<file path="config.mk">
export PLATFORM = ihp-sg13g2
export DESIGN_NAME = dfir_decimate_mc
export DESIGN_NICKNAME = d
export VERILOG_FILES = /design/src/rtl/dfir_decimate_mc_pkg.sv /design/src/rtl/dfir_dec_sat.sv /design/src/rtl/dfir_decimate_mc.sv
export SDC_FILE = /design/constraint.sdc
export NUM_CORES = 1
export LEC_CHECK = 0
export BUFFER_PORTS_ARGS = -buffer_cell sg13g2_buf_2
export CAP_MARGIN = 20
export CORE_MARGIN = 20
export CORE_UTILIZATION = 68
export DETAILED_ROUTE_END_ITERATION = 10
export PLACE_DENSITY = 0.95
export SLEW_MARGIN = 20
export SYNTH_ARGS = -nofsm -noshare
export SYNTH_HDL_FRONTEND = slang
export SYNTH_SLANG_ARGS = --single-unit
</file>
<file path="constraint.sdc">
create_clock -name CLK -period 11.21 [get_ports CLK]
set_input_delay 2.242 -clock CLK [delete_from_list [all_inputs] [get_ports CLK]]
set_output_delay 2.242 -clock CLK [all_outputs]
set_load 0.1 [all_outputs]
</file>
<file path="src/rtl/dfir_decimate_mc_pkg.sv">
// Shared definitions for the multi-channel decimator: config word layout,
// config FSM states and averaging mode codes.
package dfir_decimate_mc_pkg;

  localparam int unsigned CfgDcefLsb  = 0;
  localparam int unsigned CfgPhaseLsb = 8;
  localparam int unsigned CfgShiftLsb = 16;
  localparam int unsigned CfgModeBit  = 20;

  typedef enum logic [1:0] {
    StIdle = 2'd0,
    StLoad = 2'd1,
    StDone = 2'd2,
    StRun  = 2'd3
  } cfg_state_e;

  typedef enum logic {
    ModePick = 1'b0,
    ModeAvg  = 1'b1
  } mode_e;

endpackage

</file>
<file path="src/rtl/dfir_dec_sat.sv">
// Arithmetic right shift of a wide signed sum followed by saturation to a
// narrower signed width.
module dfir_dec_sat #(
  parameter int unsigned InWidth  = 32,
  parameter int unsigned OutWidth = 24
) (
  input  logic signed [InWidth-1:0]  sum_i,
  input  logic        [3:0]          shift_i,
  output logic        [OutWidth-1:0] data_o
);

  logic signed [InWidth-1:0] shifted;
  logic                      fits;

  always_comb begin
    shifted = sum_i >>> shift_i;
    // Fits when every bit above the output sign bit replicates the sign.
    fits    = (shifted[InWidth-1:OutWidth-1] ==
               {(InWidth-OutWidth+1){shifted[InWidth-1]}});
    data_o  = fits ? shifted[OutWidth-1:0]
                   : {shifted[InWidth-1], {(OutWidth-1){~shifted[InWidth-1]}}};
  end

endmodule

</file>
<file path="src/rtl/dfir_decimate_mc.sv">
// Multi-channel decimator with pick/average modes and a small config FSM;
// every emit is registered with one cycle of latency.
module dfir_decimate_mc
  import dfir_decimate_mc_pkg::*;
#(
  parameter int unsigned DATA_WIDTH             = 24,
  parameter int unsigned DFIR_MAX_CHANNELS      = 4,
  parameter int unsigned DCEF_WIDTH             = 8,
  parameter int unsigned DFIR_CONFIG_DATA_WIDTH = 24,
  parameter int unsigned DFIR_DCEF_DEFAULT      = 5
) (
  input  logic                              CLK,
  input  logic                              RST,
  input  logic                              isConfig,
  input  logic [DFIR_CONFIG_DATA_WIDTH-1:0] Data_Config_In,
  output logic                              isConfigDone,
  input  logic [DATA_WIDTH-1:0]             Data_In,
  input  logic                              Data_In_Valid,
  input  logic [3:0]                        Data_In_ChIdx,
  output logic [DATA_WIDTH-1:0]             Data_Out,
  output logic                              Data_Out_Valid,
  output logic [3:0]                        Data_Out_ChIdx,
  output logic                              Ch_Err
);

  localparam int unsigned AccWidth = DATA_WIDTH + DCEF_WIDTH;
  localparam int unsigned ChW      = (DFIR_MAX_CHANNELS > 1) ? $clog2(DFIR_MAX_CHANNELS) : 1;

  cfg_state_e             state_q, state_d;
  logic [DCEF_WIDTH-1:0]  dcef_q, dcef_d;
  logic [7:0]             phase_q, phase_d;
  logic [3:0]             shift_q, shift_d;
  mode_e                  mode_q, mode_d;
  logic [DCEF_WIDTH-1:0]  cnt_q [DFIR_MAX_CHANNELS];
  logic [DCEF_WIDTH-1:0]  cnt_d [DFIR_MAX_CHANNELS];
  logic signed [AccWidth-1:0] acc_q [DFIR_MAX_CHANNELS];
  logic signed [AccWidth-1:0] acc_d [DFIR_MAX_CHANNELS];
  logic [DATA_WIDTH-1:0]  dout_q, dout_d;
  logic [3:0]             dch_q, dch_d;
  logic                   dvalid_q, dvalid_d;
  logic                   ch_err_q, ch_err_d;

  logic [DCEF_WIDTH-1:0]  cfg_dcef, cfg_eff, cfg_phase_mod, eff_dcef;
  logic [ChW-1:0]         ch_idx;
  logic                   in_range, sample_ok;
  logic signed [AccWidth-1:0] sum;
  logic [DATA_WIDTH-1:0]  sat_out;
  logic                   cfg_unused;

  // Reserved config bits and the stored PHASE are never read back.
  assign cfg_unused = ^{Data_Config_In, phase_q};

  assign cfg_dcef      = DCEF_WIDTH'(Data_Config_In[CfgDcefLsb +: 8]);
  assign cfg_eff       = (cfg_dcef == '0) ? DCEF_WIDTH'(1) : cfg_dcef;
  assign cfg_phase_mod = DCEF_WIDTH'(Data_Config_In[CfgPhaseLsb +: 8]) % cfg_eff;
  assign eff_dcef      = (dcef_q == '0) ? DCEF_WIDTH'(1) : dcef_q;

  assign ch_idx    = ChW'(Data_In_ChIdx);
  assign in_range  = ({28'd0, Data_In_ChIdx} < DFIR_MAX_CHANNELS);
  assign sample_ok = Data_In_Valid && ((state_q == StIdle) || (state_q == StRun));
  assign sum       = acc_q[ch_idx] + $signed({{DCEF_WIDTH{Data_In[DATA_WIDTH-1]}}, Data_In});

  dfir_dec_sat #(
    .InWidth  (AccWidth),
    .OutWidth (DATA_WIDTH)
  ) u_sat (
    .sum_i   (sum),
    .shift_i (shift_q),
    .data_o  (sat_out)
  );

  always_comb begin
    state_d  = state_q;
    dcef_d   = dcef_q;
    phase_d  = phase_q;
    shift_d  = shift_q;
    mode_d   = mode_q;
    cnt_d    = cnt_q;
    acc_d    = acc_q;
    dout_d   = dout_q;
    dch_d    = dch_q;
    dvalid_d = 1'b0;
    ch_err_d = 1'b0;

    unique case (state_q)
      StIdle, StRun: if (isConfig) state_d = StLoad;
      StLoad: begin
        dcef_d  = cfg_dcef;
        phase_d = Data_Config_In[CfgPhaseLsb +: 8];
        shift_d = Data_Config_In[CfgShiftLsb +: 4];
        mode_d  = mode_e'(Data_Config_In[CfgModeBit]);
        for (int i = 0; i < DFIR_MAX_CHANNELS; i++) begin
          cnt_d[i] = cfg_phase_mod;
          acc_d[i] = '0;
        end
        state_d = StDone;
      end
      StDone:  state_d = StRun;
      default: state_d = StIdle;
    endcase

    // Samples only flow in IDLE/RUN, so they never collide with the LOAD writes.
    if (sample_ok) begin
      if (!in_range) begin
        ch_err_d = 1'b1;
      end else if (cnt_q[ch_idx] == eff_dcef - DCEF_WIDTH'(1)) begin
        cnt_d[ch_idx] = '0;
        dvalid_d      = 1'b1;
        dch_d         = Data_In_ChIdx;
        if (mode_q == ModeAvg) begin
          dout_d        = sat_out;
          acc_d[ch_idx] = '0;
        end else begin
          dout_d = Data_In;
        end
      end else begin
        cnt_d[ch_idx] = cnt_q[ch_idx] + DCEF_WIDTH'(1);
        if (mode_q == ModeAvg) acc_d[ch_idx] = sum;
      end
    end
  end

  always_ff @(posedge CLK or posedge RST) begin
    if (RST) begin
      state_q  <= StIdle;
      dcef_q   <= DCEF_WIDTH'(DFIR_DCEF_DEFAULT);
      phase_q  <= '0;
      shift_q  <= '0;
      mode_q   <= ModePick;
      for (int i = 0; i < DFIR_MAX_CHANNELS; i++) begin
        cnt_q[i] <= '0;
        acc_q[i] <= '0;
      end
      dout_q   <= '0;
      dch_q    <= '0;
      dvalid_q <= 1'b0;
      ch_err_q <= 1'b0;
    end else begin
      state_q  <= state_d;
      dcef_q   <= dcef_d;
      phase_q  <= phase_d;
      shift_q  <= shift_d;
      mode_q   <= mode_d;
      cnt_q    <= cnt_d;
      acc_q    <= acc_d;
      dout_q   <= dout_d;
      dch_q    <= dch_d;
      dvalid_q <= dvalid_d;
      ch_err_q <= ch_err_d;
    end
  end

  assign isConfigDone   = (state_q == StDone);
  assign Data_Out       = dout_q;
  assign Data_Out_ChIdx = dch_q;
  assign Data_Out_Valid = dvalid_q;
  assign Ch_Err         = ch_err_q;

endmodule

</file>
Yosys cells after proc, flatten, opt, wreduce, memory -nomap -nowiden. Index checks and enable logic that the tools add are counted.

$add $sub $neg: 3. Divide/modulo/power cells: 1. Magnitude comparators: 3. Eq/ne operators: 6. Shifts and indexed selects: 1. Muxes and demuxes: 33. Bitwise operators: 6. Reductions and logical operators: 8.

Operator list (number): 128-bit two-way mux (6); 32-bit two-way mux (7); 128-bit AND (1); 128-bit bitwise mux (1); 128-bit inverter (1); 32-bit binary-select mux with 2-bit select (1); 32-bit demux with 2-bit select (1); 24-bit two-way mux (2); 8-bit two-way mux (5); 32-bit by 24-bit adder with 32-bit output (1); 32-bit AND (1); 32-bit bitwise mux (1); 32-bit inverter (1); 32-bit by 4-bit >>> shifter with 32-bit output (1); 8-bit binary-select mux with 2-bit select (1); 8-bit demux with 2-bit select (1); 8-bit == test (2); 8-bit logical NOT (2); 8-bit by 1-bit adder with 8-bit output (second input constant) (1); 8-bit by 8-bit modulo with 8-bit output (1); 8-bit by 1-bit subtractor with 8-bit output (second input constant) (1); 2-bit case mux with 3 select lines (1); 1-bit two-way mux (5); 2-bit == test (second input constant) (2); 13 further kinds (14).

Register bits after elaboration: 205. Bits of input ports: 56. Output and inout bits: 31. Word-level logic and storage cells: 77.

Depth between registers and ports, before layout. Gate-level depths: netlist of the first run.

Word-level depth: 11. Gate-level depth with buffers: 49. Mapped depth without buffers: 30.

By module. A second synthesis of the first run with hierarchy kept.

Cells, all modules: 1939. Area total of the unflattened synthesis: 28323.2 um^2.

Modules (own cells, without submodules): dfir_decimate_mc (instances 1, cells each 1683, area each 25079.0 um^2); dfir_dec_sat (instances 1, cells each 256, area each 3244.1 um^2).

Least setup slack after synthesis of the first run. Ideal clock, no wire load.

Kind: input-to-reg. Start point: in Data_Config_In[7]. End point: reg cnt_q[17] in the netlist's numbering. Library setup time: 0.129 ns. Arrival: 7.288 ns. Path slack: 3.793 ns. Cell stages on the path: 47. Buffers on the path: 17. Path through: buf_16 nor4_2 buf_8 and3_2 buf_4 nand3_1 a22oi_1 buf_2 and2_2 buf_8 a221oi_1 a21o_1 or4_1 and4_1 buf_2 o21ai_1 o21ai_1 buf_4 [... 11 more ...] nand4_1 and3_1 buf_4 a221oi_1 buf_4 nor3_2 o21ai_1 nand3_1 buf_4 o21ai_1 buf_8 nand3_1 buf_4 a21o_1 buf_4 a221oi_1 buf_4 nor4_2.

RTL lines: start, declared (line dfir_decimate_mc.sv:15) `input logic [DFIR_CONFIG_DATA_WIDTH-1:0] Data_Config_In,`; end signal, assigned (line dfir_decimate_mc.sv:144) `cnt_q <= cnt_d;`; end, declared (line dfir_decimate_mc.sv:34) `logic [DCEF_WIDTH-1:0] cnt_q [DFIR_MAX_CHANNELS];`.

==> results.yml, run 1 <==
run_status:
  status: "complete, no violations"
drt:
  antenna_left: 0
  viasPerCell: 7.86
  vias: 15600
  first_pass_iters: 7
  drt_iter0_markers: 1640
  wl_per_cell_um: 32.2
  drc: 0
  drt_wl_total_um: 63900
layout:
  drive_above_1_share_pct: 7.15
  fin_cells: 1986
  finalNetCount: 2041
  area_growth_pct: 4.49
  diodes: 0
critical_path:
  r2r-end: "Data_Out[19]"
  cpPeakStageDelay_ps: 410
  path_class: "in -> reg"
  timing.rr.start: "acc_q[64]"
  cp_max_fo: 8
  rr_worst_depth: 33
  critPathSlowestCell: "a221oi_1"
  cp.arrival_ps: 9110
  path_buf_inv: 3
  crit_required_ps: 11380
  worstSetupStartpointType: "primary input"
  r2r_slack_ps: 4930
  cpLargestDelayFamily: "compound AO/OA/AOI/OAI gates"
  worstSetupEndpointType: "register"
synthesis:
  yosys_warnings: 1
  ys_top_cells_by_count: "293 x o21ai_1, 275 x nand2_1, 205 x dfrbpq_1"
  synth_top_area_share_pct: 36.1
  synth.distinct_cells: 38
  synth-seq-cells: 205
  ys_top_cells_by_area: "dfrbpq_1 36%, o21ai_1 9.5%, nand2_1 7.2%, mux4_1 6.2%, buf_1 4.6%"
  postSynthAreaPerCell_um2: 14.4
  syn_area_um2: 27800
  yosysMostFrequentCell: "o21ai_1"
  seq_area_frac_synth_pct: 36.1
  synth_cells: 1938
  yosys.area.top_type: "dfrbpq_1"
  yosys_most_used_dff: "dfrbpq_1"
  syn_nets: 1994
timing:
  worst_slack_ps: 2270
  fin_crit_ps: 8940
  fmax_ghz: 0.112
  fin_worst_hold_slack_ps: 274
  drv_fanout: 0
  tightest_slew_ps: 457
  slew_headroom_pct: 81.8
  rsz0062_at_grt: "false"
  timing.final.crit_share_pct: 79.8
  drv_slew: 0
  setup_viol: 0
  hold_violations: 0
  fin_skew_ps: 7.72
  fin_tns_setup_ps: 0
min_path:
  hold_class: "reg -> reg"
  hold_start: "Data_Out_ChIdx[3]"
  min_to: "Data_Out_ChIdx[3]"
  min_path_cells: 1
floorplan:
  die_h_um: 242
  start_util_pct: 70.1
  die_area_um2: 58700
  tapCellCount: 0
  core_area_um2: 39700
  ios: 87
  die_w_um: 242
  rows: 52
pwr:
  power_density_nw_per_um2: 99.7
  peakVddDrop_mv: 1.73
  power_uw: 2900
  leakagePower_uw: 0.876
grt:
  antenna_found_initial: 0
  grtUsageTotal_pct: 14.0
  grt_remaining_overflow: 0
  grt_max_degree: 9
  grt_pass1_wl_um: 99100
  grt_pass1_vias: 14400
place:
  port_buffers: 83
  gp_congestion: 0.528
  hpwlAfterDp_um: 46000
  place_inst: 1952
  pre_cts_slack_ps: 2180
clock_network:
  cts_setup_buffers: 0
  clock-sinks: 205
  cts_buffer_depth: 3
  cts-root-buf: "buf_8"
  h-tree-depth: 2
  cts_tree: "done"
  cts_made_buffers: 31
  cts_resized: 0
  clk_pin_slew_ps: 30
  cts_hold_buf: 0
  clk_latency_ps: 310
flow_run:
  cap_violations: 0
==> cells by family (layout without fill, tap and decap cells) <==
family	after synthesis	in the layout	synth area share, %
XOR/XNOR	94	94	4.90
multiplexers	88	88	8.96
flip-flops	205	205	36.1
AO/OA/AOI/OAI	537	537	19.1
buffers and inverters	300	348	8.96
AND/OR/NAND/NOR	714	714	22.0
==> layout make-up <==
class / count / area (um2)
inverter: 53 / 288
fill: 1618 / 10600
clock buffer: 34 / 1410
multi-input combinational: 1433 / 15300
sequential: 205 / 10000
timing repair buffer: 261 / 2040
==> power breakdown <==
group          switching, uW  total, uW  internal, uW
registers               67.5       1270          1200
clock network            219        620           400
logic                    672       1020           344
==> sequential cells by signal (all words and copies together), names as in the netlist, 2 cells and up <==
register	cells
Data_Out_ChIdx	4
dcef_q	8
shift_q	4
state_q	2
Data_Out	24
cnt_q	32
acc_q	128
==> layout by cell type (no fill, tap or decap), types with 30 or more instances in the layout <==
cell type  count
xnor2_1       64
nor3_1        40
mux4_1        45
nand2_1      275
nor2_1       119
buf_2         83
a21oi_1      137
xor2_1        30
and2_1        40
mux2_1        43
dfrbpq_1     205
inv_1         53
o21ai_1      293
a221oi_1      48
nand2b_1      55
nand3_1       49
buf_1        178
==> per-layer routing <==
layer   track usage, %  wire length, um  part of all wire [%]  vias to the layer above
Metal1               -                -                     -                     6999
Metal2            36.5            29900                    47                     7205
Metal3            19.2            25200                    40                     1375
Metal4            2.35             8580                    13                       35
Metal5               0              185                  0.29                        -
==> per-stage QoR <==
step | utilization [%] | cell area (um2)
after global placement | 69.7 | 27700
after detailed placement | 69.7 | 27700
after CTS | 73.2 | 29100
final | 73.2 | 29100
after floorplan | - | 27800
after global routing | 73.2 | 29100
==> how the worst max path moves through the flow <==
stage | endpoint | cells past startpoint | slack [ps] | startpoint
after floorplan | cnt_q[17] | 47 | 3790 | Data_Config_In[7]
after global placement | cnt_q[17] | 33 | 2390 | Data_Config_In[5]
after detailed placement | cnt_q[9] | 33 | 2180 | Data_Config_In[5]
after CTS | cnt_q[9] | 33 | 2500 | Data_Config_In[5]
after global routing | cnt_q[9] | 33 | 1830 | Data_Config_In[5]
final | cnt_q[9] | 33 | 2270 | Data_Config_In[5]
No activity file was read; power rests on OpenSTA's default activity.
==> inputs of run 2 (changes only) <==
--- a/config.mk
+++ b/config.mk
@@ -5,12 +5,13 @@
 export SDC_FILE = /design/constraint.sdc
 export NUM_CORES = 1
 export LEC_CHECK = 0
+export ABC_AREA = 1
 export BUFFER_PORTS_ARGS = -buffer_cell sg13g2_buf_2
 export CAP_MARGIN = 20
 export CORE_MARGIN = 20
-export CORE_UTILIZATION = 68
+export CORE_UTILIZATION = 63
 export DETAILED_ROUTE_END_ITERATION = 10
-export PLACE_DENSITY = 0.95
+export PLACE_DENSITY = 0.92
 export SLEW_MARGIN = 20
 export SYNTH_ARGS = -nofsm -noshare
 export SYNTH_HDL_FRONTEND = slang
==> constraint.sdc (replaced) <==
create_clock -name CLK -period 8.4 [get_ports CLK]
set_input_delay 1.68 -clock CLK [delete_from_list [all_inputs] [get_ports CLK]]
set_output_delay 1.68 -clock CLK [all_outputs]
set_load 0.1 [all_outputs]
==> results.yml, run 2 <==
run_status:
  status: "complete, no violations"
synthesis:
  synth_cells: 2245
  synth_comb_area_leader: "simple AND/OR/NAND/NOR gates"
  yosys.area.top_type: "dfrbpq_1"
  yosys_warnings: 1
  yosysMostFrequentCell: "nand2_1"
  muxShareOfSynthArea_pct: 0.459
  synth-seq-cells: 205
  yosys_most_used_dff: "dfrbpq_1"
  seq_area_frac_synth_pct: 36.3
  synth_simple_gate_area_share_pct: 30.4
  synth_compound_gate_area_share_pct: 21.1
  synth_top_area_share_pct: 36.3
  syn_area_um2: 27600
  ys_top_cells_by_area: "dfrbpq_1 36%, nand2_1 12%, o21ai_1 8.7%, nor2_1 7.0%, a22oi_1 5.7%"
  synth-xor-area-share_pct: 3.31
  ys_top_cells_by_count: "444 x nand2_1, 266 x nor2_1, 266 x o21ai_1"
  syn_nets: 2301
  postSynthAreaPerCell_um2: 12.3
  synth.distinct_cells: 35
min_path:
  hold_start: "Data_Out_ChIdx[2]"
  min_to: "Data_Out_ChIdx[2]"
  min_path_cells: 1
  hold_class: "reg -> reg"
clock_network:
  cts_setup_buffers: 0
  clock-sinks: 205
  clk_pin_slew_ps: 30
  cts_tree: "done"
  cts_buffer_depth: 3
  cts_made_buffers: 31
  cts_hold_buf: 0
  h-tree-depth: 2
  clk_latency_ps: 310
  cts_resized: 0
  cts-root-buf: "buf_8"
grt:
  grtUsageTotal_pct: 12.6
  grt_remaining_overflow: 0
  grt_pass1_wl_um: 97000
  antenna_found_initial: 0
  grt_max_degree: 9
  grt_pass1_vias: 15100
drt:
  drt_wl_total_um: 60500
  drc: 0
  vias: 16500
  antenna_left: 0
  wl_metal3_um: 23600
  wl_metal2_um: 30200
  viasPerCell: 6.88
  wl_metal4_um: 6790
  drt_iter0_markers: 1414
  first_pass_iters: 5
  wl_per_cell_um: 25.2
  top_layer_used: "Metal5"
floorplan:
  die_w_um: 249
  die_h_um: 249
  core_area_um2: 42700
  start_util_pct: 64.7
  ios: 87
  die_area_um2: 62200
  tapCellCount: 0
  rows: 54
place:
  pre_cts_slack_ps: 850
  hpwlAfterDp_um: 47300
  port_buffers: 83
  gp_congestion: 0.499
layout:
  final_common_cell: "nand2_1"
  largest_register_ffs: 128
  finalNetCount: 2456
  drive_above_1_share_pct: 7.46
  regMostFlops: "acc_q"
  diodes: 0
  layout_common_cells: "444 x nand2_1, 266 x nor2_1, 266 x o21ai_1"
  area_growth_pct: 8.01
critical_path:
  critPathSlowestCell: "xnor2_1"
  cp.arrival_ps: 7660
  cpPeakStageDelay_ps: 270
  r2r_slack_ps: 2660
  path_class: "in -> reg"
  critPathMostFrequentCell: "nand2_1"
  worstSetupEndpointType: "register"
  cp_max_fo: 8
  crit_required_ps: 8590
  worstSetupStartpointType: "primary input"
  timing.rr.start: "acc_q[65]"
  r2r-end: "Data_Out[13]"
  rr_worst_depth: 54
timing:
  hold_violations: 0
  setup_viol: 0
  rsz0062_at_grt: "false"
  drv_slew: 0
  fin_tns_setup_ps: 0
  slew_headroom_pct: 84.4
  tightest_slew_ps: 391
  fin_crit_ps: 7470
  worst_slack_ps: 926
  drv_fanout: 0
  fin_skew_ps: 9.60
  fmax_ghz: 0.134
  timing.final.crit_share_pct: 89.0
pwr:
  power_density_nw_per_um2: 132
  leakagePower_uw: 0.983
  peakVddDrop_mv: 3.83
flow_run:
  cap_violations: 0
-- run 2: cell families (layout without fill, tap and decap cells) --
family                 count (synthesis)  after routing
AO/OA/AOI/OAI                        598            598
XOR/XNOR                              63             63
flip-flops                           205            205
buffers and inverters                323            479
multiplexers                           7              7
AND/OR/NAND/NOR                     1049           1049
-- run 2: worst max path at each step --
stage                                  from           end  cells after the start
final                      Data_In_ChIdx[1]  Data_Out[13]                     58
after floorplan           Data_Config_In[6]     cnt_q[19]                     67
after detailed placement  Data_Config_In[4]     cnt_q[30]                     60
after global placement    Data_Config_In[4]     cnt_q[22]                     59
after global routing       Data_In_ChIdx[1]  Data_Out[13]                     59
after CTS                  Data_In_ChIdx[1]  Data_Out[13]                     58
-- run 2: power breakdown --
part	switching (uW)	internal (uW)
logic	946	454
registers	81.6	1620
clock network	291	533
total	1320	2610
-- run 2: layout make-up --
| class | instances | area [um2] |
|---|---|---|
| repair buffers | 307 | 2380 |
| fillers | 2025 | 12900 |
| clock buffers | 34 | 1410 |
| multi-input cells | 1717 | 15300 |
| inverters | 138 | 766 |
| flip-flops and latches | 205 | 10000 |
-- run 2: routing by layer --
metal	up-vias	track usage, %
Metal5	-	0.00558
Metal4	6	1.27
Metal3	1108	17.1
Metal2	7489	34.2
Metal1	7918	-
-- run 2: critical path: cells and delay by family --
| kind | cells | cell delay, ps |
|---|---|---|
| AO/OA/AOI/OAI | 9 | 1040 |
| XOR/XNOR | 1 | 270 |
| AND/OR/NAND/NOR | 41 | 3650 |
| buffers and inverters | 7 | 1030 |
-- run 2: stage by stage --
stage / std cells / instance area [um2] / power [uW] / hold WS [ps] / utilization [%]
2_1_floorplan: 2245 / 27600 / 2770 / 268 / -
4_1_cts: 2401 / 29900 / 3900 / 286 / 69.9
5_1_grt: 2401 / 29900 / 4120 / 295 / 69.9
6_report: 2401 / 29900 / 3930 / 280 / 69.9
3_3_place_gp: 2367 / 28400 / 3010 / 265 / 66.6
3_5_place_dp: 2367 / 28400 / 3070 / 270 / 66.6
==> inputs of run 3 (changes only) <==
--- a/config.mk
+++ b/config.mk
@@ -9,9 +9,9 @@
 export BUFFER_PORTS_ARGS = -buffer_cell sg13g2_buf_2
 export CAP_MARGIN = 20
 export CORE_MARGIN = 20
-export CORE_UTILIZATION = 63
+export CORE_UTILIZATION = 67
 export DETAILED_ROUTE_END_ITERATION = 10
-export PLACE_DENSITY = 0.92
+export PLACE_DENSITY = 0.95
 export SLEW_MARGIN = 20
 export SYNTH_ARGS = -nofsm -noshare
 export SYNTH_HDL_FRONTEND = slang
==> constraint.sdc (replaced) <==
create_clock -name CLK -period 8.8 [get_ports CLK]
set_input_delay 1.76 -clock CLK [delete_from_list [all_inputs] [get_ports CLK]]
set_output_delay 1.76 -clock CLK [all_outputs]
set_load 0.1 [all_outputs]
==> results.yml, run 3 (synthesized netlist as in run 2, its figures left out) <==
grt:
  grtUsageTotal_pct: 13.7
  grt_remaining_overflow: 0
  grt_pass1_vias: 15300
  grt_max_degree: 9
  antenna_found_initial: 0
  grt_pass1_wl_um: 99300
floorplan:
  start_util_pct: 68.1
  tapCellCount: 0
  rows: 53
  die_area_um2: 59100
  ios: 87
  die_h_um: 243
  die_w_um: 243
  core_area_um2: 40600
clock_network:
  cts_buffer_depth: 3
  h-tree-depth: 2
  clk_pin_slew_ps: 30
  clock-sinks: 205
  cts-root-buf: "buf_8"
  clk_latency_ps: 310
  cts_hold_buf: 0
  cts_made_buffers: 31
  cts_tree: "done"
  cts_resized: 0
  cts_setup_buffers: 0
layout:
  fillers: 1745
  fin_util_pct: 73.5
  largest_register_ffs: 128
  layout_common_cells: "444 x nand2_1, 266 x nor2_1, 266 x o21ai_1"
  area_growth_pct: 7.93
  regMostFlops: "acc_q"
  diodes: 0
  drive_above_1_share_pct: 7.46
  finalNetCount: 2453
  final_common_cell: "nand2_1"
critical_path:
  cpLargestDelayFamily: "simple AND/OR/NAND/NOR gates"
  critPathMostFrequentCell: "nand2_2"
  cpPeakStageDelay_ps: 280
  cp.arrival_ps: 7730
  critPathSlowestCell: "nand3_1"
  path_class: "in -> reg"
  path_buf_inv: 5
  rr_worst_depth: 54
  critical_path_cell_count: 61
  worstSetupEndpointType: "register"
  r2r_slack_ps: 2900
  worstSetupStartpointType: "primary input"
  crit_required_ps: 8970
  cp_max_fo: 8
drt:
  drc: 0
  wl_per_cell_um: 26.1
  vias: 17000
  drt_wl_total_um: 62700
  antenna_left: 0
  viasPerCell: 7.09
  first_pass_iters: 5
  drt_iter0_markers: 1533
timing:
  setup_viol: 0
  hold_violations: 0
  fin_worst_hold_slack_ps: 278
  fin_crit_ps: 7560
  rsz0062_at_grt: "false"
  drv_slew: 0
  timing.final.crit_share_pct: 85.9
  tightest_slew_ps: 426
  fin_tns_setup_ps: 0
  fmax_ghz: 0.132
  drv_fanout: 0
  fin_skew_ps: 15.4
  slew_headroom_pct: 83.0
pwr:
  p_sw_uw: 1270
  power_density_nw_per_um2: 126
  p_seq_share_pct: 43.4
  p_int_uw: 2490
  peakVddDrop_mv: 2.88
  clkPwrFrac_pct: 20.9
  leakagePower_uw: 0.876
  combPwrFrac_pct: 35.7
  p_sw_share_pct: 33.8
place:
  hpwlAfterDp_um: 47400
  gp_congestion: 0.518
  port_buffers: 83
run_status:
  status: "complete, no violations"
min_path:
  min_path_cells: 1
  hold_class: "reg -> reg"
flow_run:
  cap_violations: 0
-- run 3: layout make-up --
type                    instances  area, um2  share of cell area, %
inverters                     138        766                   2.57
repair buffers                304       2360                   7.90
flip-flops and latches        205      10000                   33.7
multi-input cells            1717      15300                   51.1
clock buffers                  34       1410                   4.73
-- run 3: per-stage QoR --
stage | total power [uW] | area (um2) | setup WS [ps] | cells
floorplan | 2640 | 27600 | 2190 | 2245
global placement | 2870 | 28400 | 1450 | 2364
detailed placement | 2930 | 28400 | 1050 | 2364
CTS | 3720 | 29800 | 1370 | 2398
global route | 3940 | 29800 | 687 | 2398
finish | 3760 | 29800 | 1240 | 2398
-- run 3: path summary, 6_finish.rpt --
| check | from | end |
|---|---|---|
| min in group asynchronous | RST | Ch_Err |
| max in group asynchronous | RST | acc_q[108] |
| worst max-delay path | Data_Config_In[4] | cnt_q[14] |
| worst min-delay path | Data_Out_ChIdx[3] | Data_Out_ChIdx[3] |
| worst min register to register | Data_Out_ChIdx[3] | Data_Out_ChIdx[3] |
| worst max register to register | acc_q[65] | Data_Out[10] |
-- run 3: power groups by stage --
stage               sequential (uW)  clock [uW]  combinational [uW]
floorplan                      1690           0                 949
global placement               1630           0                1240
detailed placement             1640           0                1290
CTS                            1630         783                1310
global route                   1650         817                1480
finish                         1630         787                1340
-- run 3: routing by layer --
layer / global-route usage [%] / routed length (um) / up-vias
Metal2: 37.3 / 30500 / 7706
Metal5: 0 / 167 / -
Metal4: 1.35 / 8080 / 29
Metal1: - / - / 7897
Metal3: 18.4 / 24000 / 1372
